**config.mk**
```make
export PLATFORM = asap7
export DESIGN_NAME = selection_save_controller_flat
export DESIGN_NICKNAME = d
export VERILOG_FILES = /design/src/rtl/selection_save_if.sv /design/src/rtl/selection_save_controller.sv /design/src/flat_wrapper.sv
export SDC_FILE = /design/constraint.sdc
export NUM_CORES = 1
export LEC_CHECK = 0
export ABC_CLOCK_PERIOD_IN_PS = 280
export BUFFER_PORTS_ARGS = -buffer_cell BUFx2_ASAP7_75t_R
export CORE_MARGIN = 1
export CORE_UTILIZATION = 55
export CORNER = TC
export DETAILED_ROUTE_END_ITERATION = 8
export MAX_ROUTING_LAYER = M5
export PLACE_DENSITY = 0.86
export SYNTH_ARGS = -nofsm -noshare
export SYNTH_HDL_FRONTEND = slang
export SYNTH_SLANG_ARGS = --single-unit
```
**constraint.sdc**
```tcl
# times in ps, capacitances in fF
create_clock -name clk -period 280 [get_ports clk]
set_clock_uncertainty 15 [all_clocks]
set_input_delay 56 -clock clk [delete_from_list [all_inputs] [get_ports clk]]
set_output_delay 56 -clock clk [all_outputs]
set_load 0.5 [all_outputs]
```
**src/rtl/selection_save_if.sv**
```systemverilog
// Purpose : bundles the menu-selection handshake between the selector/button
//           side (master) and the save controller (slave).
// Signals : confirm_in  raw confirm button, active-low, asynchronous
//           sel_in      current selector value (legal 1..2)
//           guardado    1 = selector may change, 0 = frozen during a save
//           saved_sel   last saved selection
//           save_pulse  one-cycle strobe, saved_sel valid in the same cycle
//           busy        1 while a save is in progress
interface selection_save_if #(
  parameter int SEL_W = 2
);
  logic             confirm_in;
  logic [SEL_W-1:0] sel_in;
  logic             guardado;
  logic [SEL_W-1:0] saved_sel;
  logic             save_pulse;
  logic             busy;

  modport master (
    output confirm_in, sel_in,
    input  guardado, saved_sel, save_pulse, busy
  );

  modport slave (
    input  confirm_in, sel_in,
    output guardado, saved_sel, save_pulse, busy
  );
endinterface

```
**src/rtl/selection_save_controller.sv**
```systemverilog
// Purpose : responder side of the menu-selection handshake. Synchronises and
//           debounces the active-low confirm button; on a confirmed press with
//           a legal selector value it latches sel_in, strobes save_pulse and
//           holds guardado low for a lockout window that also waits for the
//           button to be released.
// Ports   : clk    system clock
//           reset  synchronous reset, active-high
//           bus    selection_save_if.slave (confirm_in, sel_in in;
//                  guardado, saved_sel, save_pulse, busy out)
module selection_save_controller #(
  parameter int N              = 11,
  parameter int LOCKOUT_CYCLES = 1024,
  parameter int SEL_W          = 2
) (
  input  logic             clk,
  input  logic             reset,
  selection_save_if.slave  bus
);

  localparam int LW = (LOCKOUT_CYCLES > 1) ? $clog2(LOCKOUT_CYCLES) : 1;

  typedef enum logic [1:0] {IDLE, CAPTURE, LOCKOUT} state_t;

  state_t           state_q, state_d;
  logic             s1_q, s2_q;
  logic [N-1:0]     db_cnt_q;
  logic             db_level_q, db_prev_q;
  logic [LW-1:0]    lock_cnt_q, lock_cnt_d;
  logic [SEL_W-1:0] sel_cap_q, sel_cap_d;
  logic [SEL_W-1:0] saved_sel_q, saved_sel_d;
  logic             guardado_q, guardado_d;
  logic             save_pulse_q, save_pulse_d;
  logic             busy_q, busy_d;
  logic             press_evt, sel_ok;

  // Synchroniser and debouncer. The counter saturates once its MSB is set,
  // and only then does the debounced level follow the synchronised input.
  always_ff @(posedge clk) begin
    if (reset) begin
      s1_q       <= 1'b1;
      s2_q       <= 1'b1;
      db_cnt_q   <= '0;
      db_level_q <= 1'b1;
      db_prev_q  <= 1'b1;
    end else begin
      s1_q <= bus.confirm_in;
      s2_q <= s1_q;
      if (s1_q != s2_q)        db_cnt_q <= '0;
      else if (!db_cnt_q[N-1]) db_cnt_q <= db_cnt_q + 1'b1;
      if (db_cnt_q[N-1])       db_level_q <= s2_q;
      db_prev_q <= db_level_q;
    end
  end

  // Button is active-low: a press is the 1->0 edge of the debounced level.
  assign press_evt = db_prev_q & ~db_level_q;
  assign sel_ok    = (bus.sel_in == SEL_W'(1)) || (bus.sel_in == SEL_W'(2));

  // Outputs are a registered function of the current state, so the pulse
  // appears one cycle after CAPTURE is entered (two after press_evt).
  always_comb begin
    state_d      = state_q;
    lock_cnt_d   = lock_cnt_q;
    sel_cap_d    = sel_cap_q;
    saved_sel_d  = saved_sel_q;
    guardado_d   = 1'b1;
    save_pulse_d = 1'b0;
    busy_d       = 1'b0;
    case (state_q)
      IDLE: begin
        // sel_in is sampled only here; illegal values drop the press.
        if (press_evt && sel_ok) begin
          state_d   = CAPTURE;
          sel_cap_d = bus.sel_in;
        end
      end
      CAPTURE: begin
        saved_sel_d  = sel_cap_q;
        save_pulse_d = 1'b1;
        guardado_d   = 1'b0;
        busy_d       = 1'b1;
        lock_cnt_d   = LW'(LOCKOUT_CYCLES - 1);
        state_d      = LOCKOUT;
      end
      LOCKOUT: begin
        guardado_d = 1'b0;
        busy_d     = 1'b1;
        // Count to zero, then also wait for the debounced release so a
        // held button cannot retrigger a save.
        if (lock_cnt_q != '0)  lock_cnt_d = lock_cnt_q - 1'b1;
        else if (db_level_q)   state_d    = IDLE;
      end
      default: state_d = IDLE;
    endcase
  end

  always_ff @(posedge clk) begin
    if (reset) begin
      state_q      <= IDLE;
      lock_cnt_q   <= '0;
      sel_cap_q    <= SEL_W'(1);
      saved_sel_q  <= SEL_W'(1);
      guardado_q   <= 1'b1;
      save_pulse_q <= 1'b0;
      busy_q       <= 1'b0;
    end else begin
      state_q      <= state_d;
      lock_cnt_q   <= lock_cnt_d;
      sel_cap_q    <= sel_cap_d;
      saved_sel_q  <= saved_sel_d;
      guardado_q   <= guardado_d;
      save_pulse_q <= save_pulse_d;
      busy_q       <= busy_d;
    end
  end

  assign bus.guardado   = guardado_q;
  assign bus.saved_sel  = saved_sel_q;
  assign bus.save_pulse = save_pulse_q;
  assign bus.busy       = busy_q;

endmodule

```
**src/flat_wrapper.sv**
```systemverilog
// flat-port wrapper written by rule: the top's interface ports become plain ports
module selection_save_controller_flat 
#(
  parameter int N              = 11,
  parameter int LOCKOUT_CYCLES = 1024,
  parameter int SEL_W          = 2
)
  (clk, reset, bus_confirm_in, bus_sel_in, bus_guardado, bus_saved_sel, bus_save_pulse, bus_busy);
  selection_save_if #(.SEL_W(SEL_W)) bus_i ();
  input  logic clk;
  input  logic reset;
  input wire logic [$bits(bus_i.confirm_in)-1:0] bus_confirm_in;
  input wire logic [$bits(bus_i.sel_in)-1:0] bus_sel_in;
  output wire logic [$bits(bus_i.guardado)-1:0] bus_guardado;
  output wire logic [$bits(bus_i.saved_sel)-1:0] bus_saved_sel;
  output wire logic [$bits(bus_i.save_pulse)-1:0] bus_save_pulse;
  output wire logic [$bits(bus_i.busy)-1:0] bus_busy;
  assign bus_i.confirm_in = bus_confirm_in;
  assign bus_i.sel_in = bus_sel_in;
  assign bus_guardado = bus_i.guardado;
  assign bus_saved_sel = bus_i.saved_sel;
  assign bus_save_pulse = bus_i.save_pulse;
  assign bus_busy = bus_i.busy;
  selection_save_controller #(.N(N), .LOCKOUT_CYCLES(LOCKOUT_CYCLES), .SEL_W(SEL_W)) u_core (.clk(clk), .reset(reset), .bus(bus_i));
endmodule
```
# Word level (Yosys, flattened, before mapping)
# Cells that the tools add are included.
[op_classes]
add_sub_neg = 2
n_eq_ne = 9
mux = 10
n_bitwise = 2
reduce_logical = 10
[op_table]
columns = ["cell", "count"]
rows = [
  ["$pmux W10 S2", 1],
  ["$add A11 B1 Y11 const B", 1],
  ["$mux W11", 1],
  ["$mux W10", 1],
  ["$reduce_bool A10 Y1", 1],
  ["$sub A10 B1 Y10 const B", 1],
  ["$mux W2", 3],
  ["$ne A2 B1 Y1 const B", 3],
  ["$pmux W2 S3", 1],
  ["$eq A2 B1 Y1 const B", 2],
  ["$eq A2 B2 Y1 const B", 2],
  ["$reduce_and A2 Y1", 2],
  ["$reduce_or A2 Y1", 2],
  ["$mux W1", 3],
  ["$reduce_and A3 Y1", 1],
  ["$logic_not A2 Y1", 1],
  ["$ne A2 B2 Y1 const B", 1],
  ["$reduce_bool A2 Y1", 1],
  ["$and A1 B1 Y1", 1],
  ["$logic_and A1 B1 Y1", 1],
  ["$logic_or A1 B1 Y1", 1],
  ["$ne A1 B1 Y1", 1],
  ["$not A1 Y1", 1],
]
[word_totals]
ff_bits = 34
output_inout_bits = 5

# Logic depth before layout (Yosys ltp)
# Gate-level depths: netlist (run 1).
[logic_depth]
ltp_word = 5
mapped_depth = 5
depth_no_buf = 4

# Worst setup path after synthesis (run 1)
# Ideal clock, no wire load.
[synth_timing]
path_kind = "register to register"
startpoint = "register u_core.db_cnt_q[4]"
endpoint = "register u_core.db_cnt_q[7]"
setup_time_ps = 17.4
arrival_ps = 203.0
required_time_ps = 247.6
path_slack_ps = 44.6
stages_incl_launch_ff = 5
path_buffers = 0
cell_sequence = "DFFHQNx1 -> OR4x1 -> OR4x1 -> XOR2x2 -> AND2x2"
[synth_between]
elab_chain_len = 1
[synth_lines]
columns = ["element", "line_no", "text"]
rows = [
  ["from (decl)", "selection_save_controller.sv:26", "logic [N-1:0] db_cnt_q;"],
  ["from (signal assigned)", "selection_save_controller.sv:49", "else if (!db_cnt_q[N-1]) db_cnt_q <= db_cnt_q + 1'b1;"],
  ["$add A11 B1 Y11", "selection_save_controller.sv:49", ""],
]
# Every way passes these cells.
# A chain may end at the register's enable or synchronous reset.

# Worst setup path after layout (run 1)
[layout_timing]
startpoint = "register u_core.lock_cnt_q[1]"
endpoint = "register u_core.lock_cnt_q[4]"
[layout_between]
elab_chain_len = 3
word_cells_on_any_way = 6
cone_classes = "1 x add/sub; 1 x eq/ne; 2 x mux; 2 x reduce/logical"
[layout_lines]
columns = ["element", "line_no", "text"]
rows = [
  ["from (decl)", "selection_save_controller.sv:28", "logic [LW-1:0] lock_cnt_q, lock_cnt_d;"],
  ["from (signal assigned)", "selection_save_controller.sv:108", "lock_cnt_q <= lock_cnt_d;"],
  ["$sub A10 B1 Y10 / $reduce_bool A10 Y1 (equally long branches)", "selection_save_controller.sv:90", "if (lock_cnt_q != '0) lock_cnt_d = lock_cnt_q - 1'b1;"],
  ["$mux W10 / $ne A2 B1 Y1 (equally long branches)", "n/a", ""],
  ["$pmux W10 S2 / $reduce_and A2 Y1 (equally long branches)", "n/a", ""],
]
# Several ways; a longest one is shown, not always the timed one. The select of a mux whose other input is x is not followed.

==> results.md, run 1 <==
- Critical Path End Type: flip-flop
- Syn Inst Count: 177
- Design area: 26.29 sq um
- Worst-Margin Slew: 80.17 ps
- Register area: a little under 10 sq um
- Synth warn: 1
- Die Ht: 8.633 microns
- Drt first pass iters: 2
- Max_slew headroom: between 70% and 80%
- Final min period: 254.0 ps
- Logic gate share of total power: ~4.2%
- Crit-path max FO: 8
- Hold_sp: bus_confirm_in
- Largest net degree at the start of global routing: 13
- Share of cells above drive strength 1: 31.38%
- Hold Buf Count CTS: 0
- Port bufs: 9
- DR iter-0 viols: 46
- Final hold vios: 0
- Final count of negative-setup-slack endpoints: 0
- Core Region: 42.69 sq um
- Most frequent cells in the layout: DFFHQNx1, INVx1, AND3x1, BUFx2, NAND2x1
- Gr usage total: slightly above 8%
- M3 WL post-DR: 182 microns
- Nature of the critical path startpoint: flip-flop
- ANT nets after route: 0
- Initial core utilization: 56.69%
- Htree depth: 2
- DPL Wire Length: 262.9 microns
- Psw: about 0.000053 W
- Nets: 193
- M2 Wirelength: 141 microns
- Sequential share of power: 63.8%
- Placer Congestion: 0.5480
- WL per Instance: 1.525 microns
- Max Cap Viol: 0
- Vias in the first global route: ~1,400
- Fillcell total: 213
- Internal: 0.0001743 W
- Post-Syn Area: 24.20 sq um
- DRC viols: 0
- R2r setup slk: 26 ps
- DR WL M4: 28 microns
- Post-synthesis sequential area ratio: between 40% and 50%
- Hold Crit Endpoint: u_core.s1_q
- Post-DR vias/cell: 6.589
- Area of the multi-input gates: around 13 sq um
- PD cells: 8644 nW/um^2
- Detailed-route via count: 1,555
- Placement Setup Slack: 34.38 ps
- Largest area contributor in the netlist: DFFHQNx1
- Row count: 24
- Mean post-synth cell area: 0.1367 sq um
- Syn-to-layout area delta: 8.613%
- Dpl cell area: 25.73 sq um
- Setup TNS: 0 ps
- Clock-pin slew on the worst setup and hold paths: approximately 32 ps
- Setup ws final: 26.02 ps
- Clock sinks: 34
- R2R Path End: u_core.lock_cnt_q[4]
- Setup bufs post-CTS: 0
- Final WL: 360 microns
- Largest vdd supply drop: 0.001956 V
- Crit path from: u_core.lock_cnt_q[1]
- Root Driver: BUFx2
- RR Startpoint: u_core.lock_cnt_q[1]
- FMAX: 3937 MHz
- Top Ports: 10
- Worst Path Required: between 300 and 400 ps
- CTS max path bufs: 2
- Number of diodes: 0
- RSZ-0062 raised after global routing: false
- Synth top area share: 40.96%
- Most common cell after layout, fill and taps aside: DFFHQNx1
- Die area: 74.53 sq um
- GRT Residual Overflow: 0
- Kind of critical path: reg2reg
- Worst skew pair latency: a little over 50 ps
- Synth top area cells: DFFHQNx1, AND3x1, AOI211x1
- R2R depth: 4
- CP arrival: 275 ps
- Netlist cell types: 30
- Hold WC Path Type: in2reg
- Number of clock buffers inserted by TritonCTS: 5
- Worst hold path depth: 2
- Status: finished clean
- Net Sw Frac: 23.29%
- Net Count, Synth: around 180
- Clk pwr share: 32.0%
- Cells resized by post-CTS repair: 0
- Global-route wire length before repair: 622 microns
- Max-slew violation count: 0
- Die Span X: 8.633 microns
- Period Utilization, post-route: 90.71%
- CTS tree: done
- Pleak: 24.60 nW
- FF+latch count, synth: 34
## power by group through the flow
stage / combinational [W] / clock [W] / sequential [W]
floorplan: 0.00000736 / 0 / 0.000151
detailed placement: 0.00000952 / 0 / 0.000151
CTS: 0.00000956 / 0.0000736 / 0.000145
global placement: 0.00000929 / 0 / 0.000151
global route: 0.00000999 / 0.0000772 / 0.000145
finish: 0.00000948 / 0.0000728 / 0.000145
## state kept, by name (all words and copies together) (netlist names)
register,flops
u_core.s1_q,1
u_core.db_cnt_q,11
u_core.s2_q,1
u_core.db_level_q,1
u_core.bus.busy,1
u_core.sel_cap_q,2
u_core.bus.save_pulse,1
u_core.db_prev_q,1
u_core.bus.saved_sel,2
u_core.state_q,2
u_core.lock_cnt_q,10
u_core.bus.guardado,1
## Yosys cell counts
library cell,instances
AO21x2,1
AND3x1,17
OA211x2,6
BUFx2,2
DFFHQNx1,34
NAND2x1,12
AO221x2,2
XOR2x2,4
AND2x2,11
OR4x2,1
AOI21x1,2
NAND3x1,3
BUFx3,3
AOI211x1,8
OA21x2,4
OR2x2,5
AO21x1,8
AND4x2,2
BUFx6f,2
AND2x4,1
OR5x1,1
AND5x1,2
OR4x1,6
OR3x1,5
INVx1,22
AOI221x1,2
XNOR2x2,4
OAI21x1,4
AND4x1,2
NOR2x1,1
## cells by family (layout without fill, tap and decap cells)
| group | Yosys count | after routing | synth area share (%) |
|---|---|---|---|
| flops | 34 | 34 | 40.96 |
| buf+inv | 29 | 40 | 6.867 |
| xor+xnor | 8 | 8 | 5.301 |
| simple gates | 69 | 69 | 27.29 |
| compound gates | 37 | 37 | 19.58 |
## layer usage
metal	part of all wire [%]	vias up	global-route usage [%]
M1	-	637	-
M2	39	836	14.13
M3	51	74	12.21
M4	7.8	8	2.395
M5	1.9	0	2.223
M6	0	0	-
M7	0	-	-
## critical path: stages (launching register included)
cell and delay, ps:
DFFHQNx1 85, AND4x2 56, NAND3x1 21, OA211x2 44
AOI211x1 16
## stage by stage
| step | utilization (%) | hold slack, ps | total power, W | instances |
|---|---|---|---|---|
| finish | 61.58 | 6.725 | 0.0002272 | 236 |
| global route | 61.58 | 4.088 | 0.0002322 | 236 |
| CTS | 61.58 | 5.943 | 0.0002281 | 236 |
| detailed placement | 60.28 | 40.32 | 0.0001608 | 229 |
| global placement | 60.28 | 38.32 | 0.0001605 | 229 |
| floorplan | - | 37.64 | 0.0001585 | 177 |
## layout make-up
| type | count | area share [%] |
|---|---|---|
| clock inverters | 1 | 0.2773 |
| clock buffers | 6 | 1.830 |
| multi-input cells | 114 | 48.03 |
| repair buffers | 11 | 3.161 |
| inverters | 22 | 3.661 |
| well taps | 48 | 5.324 |
| flip-flops and latches | 34 | 37.71 |
## how the worst max path moves through the flow
stage,to,slack (ps),cells after the start
detailed placement,u_core.lock_cnt_q[4],34,4
CTS,u_core.lock_cnt_q[4],30,4
finish,u_core.lock_cnt_q[4],26,4
floorplan,u_core.db_cnt_q[7],45,4
global route,u_core.lock_cnt_q[4],22,4
global placement,u_core.lock_cnt_q[4],37,4
Note: power is estimated with default switching activity, not from simulation.
==> run 2: changes to the inputs <==
--- a/config.mk
+++ b/config.mk
@@ -5,7 +5,7 @@
 export SDC_FILE = /design/constraint.sdc
 export NUM_CORES = 1
 export LEC_CHECK = 0
-export ABC_CLOCK_PERIOD_IN_PS = 280
+export ABC_CLOCK_PERIOD_IN_PS = 290
 export BUFFER_PORTS_ARGS = -buffer_cell BUFx2_ASAP7_75t_R
 export CORE_MARGIN = 1
 export CORE_UTILIZATION = 55
==> constraint.sdc (replaced) <==
# times in ps, capacitances in fF
create_clock -name clk -period 290 [get_ports clk]
set_clock_uncertainty 15 [all_clocks]
set_input_delay 58 -clock clk [delete_from_list [all_inputs] [get_ports clk]]
set_output_delay 58 -clock clk [all_outputs]
set_load 10 [all_outputs]
==> results.md, run 2 (synthesis results as in run 1) <==
- Status: finished clean
- Largest net degree at the start of global routing: 13
- Clock sinks: 34
- Max Cap Viol: 0
- Nets: 193
- Placer Congestion: 0.5531
- Final count of negative-setup-slack endpoints: 0
- Top Registers: u_core.db_cnt_q x11, u_core.lock_cnt_q x10
- Worst Path Required: 311 ps
- DPL Wire Length: 264.2 microns
- Vias in the first global route: 1,531
- Dpl cell area: 25.73 sq um
- M3 WL post-DR: 176 microns
- Drt first pass iters: 4
- Syn-to-layout area delta: 9.457%
- Worst-Margin Slew: 82.61 ps
- Top Ports: 10
- Global-route wire length before repair: 621 microns
- GRT Residual Overflow: 0
- Hold Buf Count CTS: 0
- Htree depth: 2
- ANT nets after route: 0
- Worst skew pair latency: slightly above 50 ps
- CP arrival: 272 ps
- CTS tree: done
- Most common cell after layout, fill and taps aside: DFFHQNx1
- Max FFs per register: 11
- Cells resized by post-CTS repair: 0
- WL per Instance: around 1.5 microns
- Max-slew violation count: 0
- Final hold vios: 0
- Kind of critical path: reg2reg
- Die Span X: approximately 8.6 microns
- Worst hold slack: just over 10 ps
- Biggest register: u_core.db_cnt_q
- CTS max path bufs: 2
- Die area: 74.53 sq um
- Setup bufs post-CTS: 0
- Period Utilization, post-route: 86.27%
- Number of diodes: 0
- Final min period: 250.2 ps
- Port bufs: 9
- Design area: 26.49 sq um
- Clock-pin slew on the worst setup and hold paths: 32 ps
- Largest vdd supply drop: 0.001963 V
- Share of cells above drive strength 1: 31.75%
- DR iter-0 viols: 41
- Detailed-route via count: about 1,500
- DRC viols: 0
- Core Region: 42.69 sq um
- Hold WC Path Type: in2reg
- Critical Path End Type: flip-flop
- Nature of the critical path startpoint: flip-flop
- Final WL: 357 microns
- FMAX: roughly 4000 MHz
- Gr usage total: 8.062%
- Most frequent cells in the layout: DFFHQNx1, INVx1, AND3x1, BUFx2, NAND2x1
- RSZ-0062 raised after global routing: false
- Root Driver: BUFx2
- Die Ht: about 8.6 microns
- PD cells: 8907 nW/um^2
- M2 Wirelength: 152 microns
- Pleak: 24.90 nW
- Number of clock buffers inserted by TritonCTS: 5
- Post-DR vias/cell: between 6 and 7
- Row count: 24
- Max_slew headroom: between 70% and 80%
- Initial core utilization: a little under three fifths
- Setup TNS: 0 ps
- DR WL M4: 25 microns
- Crit-path max FO: 8
==> run 2: final timing paths <==
kind | start | end | slack, ps | cells past startpoint
worst max-delay path | u_core.lock_cnt_q[1] | u_core.lock_cnt_q[4] | 40 | 4
worst min register to register | u_core.s1_q | u_core.s2_q | 38 | 1
worst max register to register | u_core.lock_cnt_q[1] | u_core.lock_cnt_q[4] | 40 | 4
worst min-delay path | bus_confirm_in | u_core.s1_q | 10 | 2
==> run 2: layout make-up <==
type,instances,area (sq um)
fillers,195,16.20
well taps,48,1.400
clock buffers,8,0.7582
flip-flops and latches,34,9.914
multi-input cells,114,12.63
inverters,22,0.9623
repair buffers,11,0.8311
==> run 2: where the power goes <==
part,internal (W),switching [W]
Sequential,0.000139,0.00000104
Combinational,0.00000412,0.00000498
Clock,0.0000415,0.0000454
==> run 2: metal layers <==
layer,vias up,share of wire (%),track usage (%)
M2,793,43,13.94
M7,-,0,-
M4,6,7.0,2.069
M1,638,-,-
M6,0,0,-
M5,0,0.84,1.539
M3,70,49,12.46
==> run 2: worst max-delay path, cell delays in order, from the launching register on <==
cell	delay, ps
DFFHQNx1	84
AND4x2	56
NAND3x1	22
OA211x2	44
AOI211x1	15
==> run 2: metrics by stage <==
step           std cells  utilization, %  worst slack, ps  total power (W)
6_report             237           62.06            39.83        0.0002360
5_1_grt              237           62.06            34.93        0.0002403
4_1_cts              237           62.06            41.57        0.0002372
3_5_place_dp         229           60.28            45.48        0.0001552
3_3_place_gp         229           60.28            49.36        0.0001550
2_1_floorplan        177               -            54.58        0.0001530
==> run 3: changes to the inputs <==
--- a/config.mk
+++ b/config.mk
@@ -5,7 +5,8 @@
 export SDC_FILE = /design/constraint.sdc
 export NUM_CORES = 1
 export LEC_CHECK = 0
-export ABC_CLOCK_PERIOD_IN_PS = 290
+export ABC_AREA = 1
+export ABC_CLOCK_PERIOD_IN_PS = 260
 export BUFFER_PORTS_ARGS = -buffer_cell BUFx2_ASAP7_75t_R
 export CORE_MARGIN = 1
 export CORE_UTILIZATION = 55
==> constraint.sdc (replaced) <==
# times in ps, capacitances in fF
create_clock -name clk -period 260 [get_ports clk]
set_clock_uncertainty 15 [all_clocks]
set_input_delay 52 -clock clk [delete_from_list [all_inputs] [get_ports clk]]
set_output_delay 52 -clock clk [all_outputs]
set_load 10 [all_outputs]
==> results.md, run 3 <==
- Status: finished clean
- Period Utilization, post-route: approximately nine tenths
- CP arrival: 262 ps
- Drt first pass iters: 2
- DR iter-0 viols: 33
- Port bufs: 9
- Setup TNS: 0 ps
- Crit-path max FO: 8
- Worst Path Required: around 280 ps
- Final hold vios: 0
- Max-slew violation count: 0
- RSZ-0062 raised after global routing: false
- Biggest register: u_core.db_cnt_q
- Most common cell in the netlist: DFFHQNx1
- Max FFs per register: 11
- Number of diodes: 0
- Clock-pin slew on the worst setup and hold paths: roughly 29 ps
- Post-Syn Area: 23.24 sq um
- Share of cells above drive strength 1: a little over a quarter
- Post-DR vias/cell: a little under 6
- Synth warn: 1
- Largest area contributor in the netlist: DFFHQNx1
- Die area: 72.25 sq um
- Final min period: ~240 ps
- Worst-Margin Slew: 68.77 ps
- Netlist cell types: 25
- Die Span X: ~8.5 microns
- Placer Congestion: 0.5189
- Top Ports: 10
- Hold_sp: bus_confirm_in
- Synth top area share: 42.66%
- Htree depth: 2
- Nature of the critical path startpoint: flip-flop
- Core Region: about 40 sq um
- Hold Buf Count CTS: 0
- Mean post-synth cell area: 0.1359 sq um
- Final WL: 313 microns
- Vias in the first global route: 1,429
- Row count: 23
- Top Registers: u_core.db_cnt_q x11, u_core.lock_cnt_q x10
- Post-synthesis sequential area ratio: 42.66%
- Syn-to-layout area delta: 13.55%
- Setup ws final: between 20 and 25 ps
- Fillcell total: 206
- Synth cell count leaders: DFFHQNx1, INVx1, NAND2x1, OAI21x1
- DRC viols: 0
- Cells resized by post-CTS repair: 0
- Most frequent cells in the layout: DFFHQNx1, INVx1, NAND2x1, OAI21x1, BUFx2
- CTS max path bufs: 2
- Root Driver: BUFx2
- Max_slew headroom: 78.51%
- Setup bufs post-CTS: 0
- Detailed-route via count: 1,393
- Largest net degree at the start of global routing: 14
- Most common cell after layout, fill and taps aside: DFFHQNx1
- Nets: 197
- Worst skew pair latency: roughly 51 ps
- Global-route wire length before repair: 584 microns
- Initial core utilization: 58.24%
- Pwr Total: 0.0002678 W
- Clock sinks: 34
- Max Cap Viol: 0
- Synth top area cells: DFFHQNx1, OAI21x1, AOI21x1
- Syn Inst Count: 171
- PD cells: between 10,000 and 15,000 nW/um^2
- Hold WC Path Type: in2reg
- Gr usage total: 8.353%
- Placement Setup Slack: 20.76 ps
- FF+latch count, synth: 34
- CTS tree: done
- DPL Wire Length: about 240 microns
- Final count of negative-setup-slack endpoints: 0
- Pleak: 23.87 nW
- Net Count, Synth: about 180
- Largest vdd supply drop: 0.003265 V
- Number of clock buffers inserted by TritonCTS: 5
- Crit path from: u_core.lock_cnt_q[1]
- FMAX: 4203 MHz
- Die Ht: roughly 8.5 microns
- ANT nets after route: 0
- Top_reg_cell synth: DFFHQNx1
- Kind of critical path: reg2reg
- WL per Instance: around 1.3 microns
- GRT Residual Overflow: 0
- Critical Path End Type: flip-flop
- Asr flop ratio synth: 0%
- RR Startpoint: u_core.lock_cnt_q[1]
[run 3: changes by cell type after synthesis, moves of 7 or more]
cell,change
AOI21x1,+12
OAI21x1,+11
AND2x2,-7
NOR2x1,+7
AOI211x1,-7
[run 3: cell families (layout without fill, tap and decap cells)]
logic type	count (synthesis)	in the layout	synth area share (%)
and+or+nand+nor	57	57	25.41
AOI/OAI and AO/OA	46	46	21.46
buffers and inverters	28	50	6.274
DFF	34	34	42.66
xor gates and xnor gates	6	6	4.203
[run 3: per-layer routing]
metal | share of wire [%] | global-route usage, % | vias to the layer above | routed length, microns
M6 | 0 | - | 0 | 0
M5 | 0.96 | 1.688 | 0 | 3
M4 | 6.1 | 2.918 | 4 | 19
M2 | 42 | 14.27 | 756 | 133
M7 | 0 | - | - | 0
M1 | - | - | 593 | -
M3 | 50 | 12.38 | 40 | 156
[run 3: path summary, 6_finish.rpt]
check,endpoint,slack [ps],cells after the start
worst max-delay path,u_core.lock_cnt_q[3],22,6
worst min-delay path,u_core.s1_q,6,2
worst max register to register,u_core.lock_cnt_q[3],22,6
worst min register to register,u_core.bus.saved_sel[1],37,1
[run 3: final cells by class]
| cell class | instances | area (sq um) | share of cell area, % |
|---|---|---|---|
| multi-input combinational | 109 | 11.87 | 44.97 |
| sequential | 34 | 9.914 | 37.57 |
| tap | 46 | 1.341 | 5.083 |
| timing repair buffer | 16 | 1.268 | 4.807 |
| inverter | 26 | 1.239 | 4.696 |
| clock buffer | 8 | 0.7582 | 2.873 |
[run 3: report_power, final]
group / internal, W / switching [W] / leakage [nW] / total [W]
clock: 0.0000463 / 0.0000504 / 0.853 / 0.0000967
sequential: 0.000155 / 0.00000123 / 7.42 / 0.000156
combinational: 0.00000604 / 0.00000894 / 15.6 / 0.0000150
total: 0.000207 / 0.0000606 / 23.9 / 0.000268
[run 3: worst max-delay path, cell delays in order, from the launching register on]
cell,delay (ps)
DFFHQNx1,73
NAND2x2,27
NOR2x2,25
NAND2x2,20
OAI21x1,18
AND2x4,32
AOI21x1,14
[run 3: per-stage QoR]
stage	hold slack [ps]	instances	cell area, sq um	util (%)
3_3_place_gp	37.94	231	25.63	64.23
6_report	5.547	239	26.39	66.13
3_5_place_dp	38.53	231	25.63	64.23
4_1_cts	4.060	239	26.39	66.13
5_1_grt	0.9242	239	26.39	66.13
2_1_floorplan	36.38	171	23.24	-
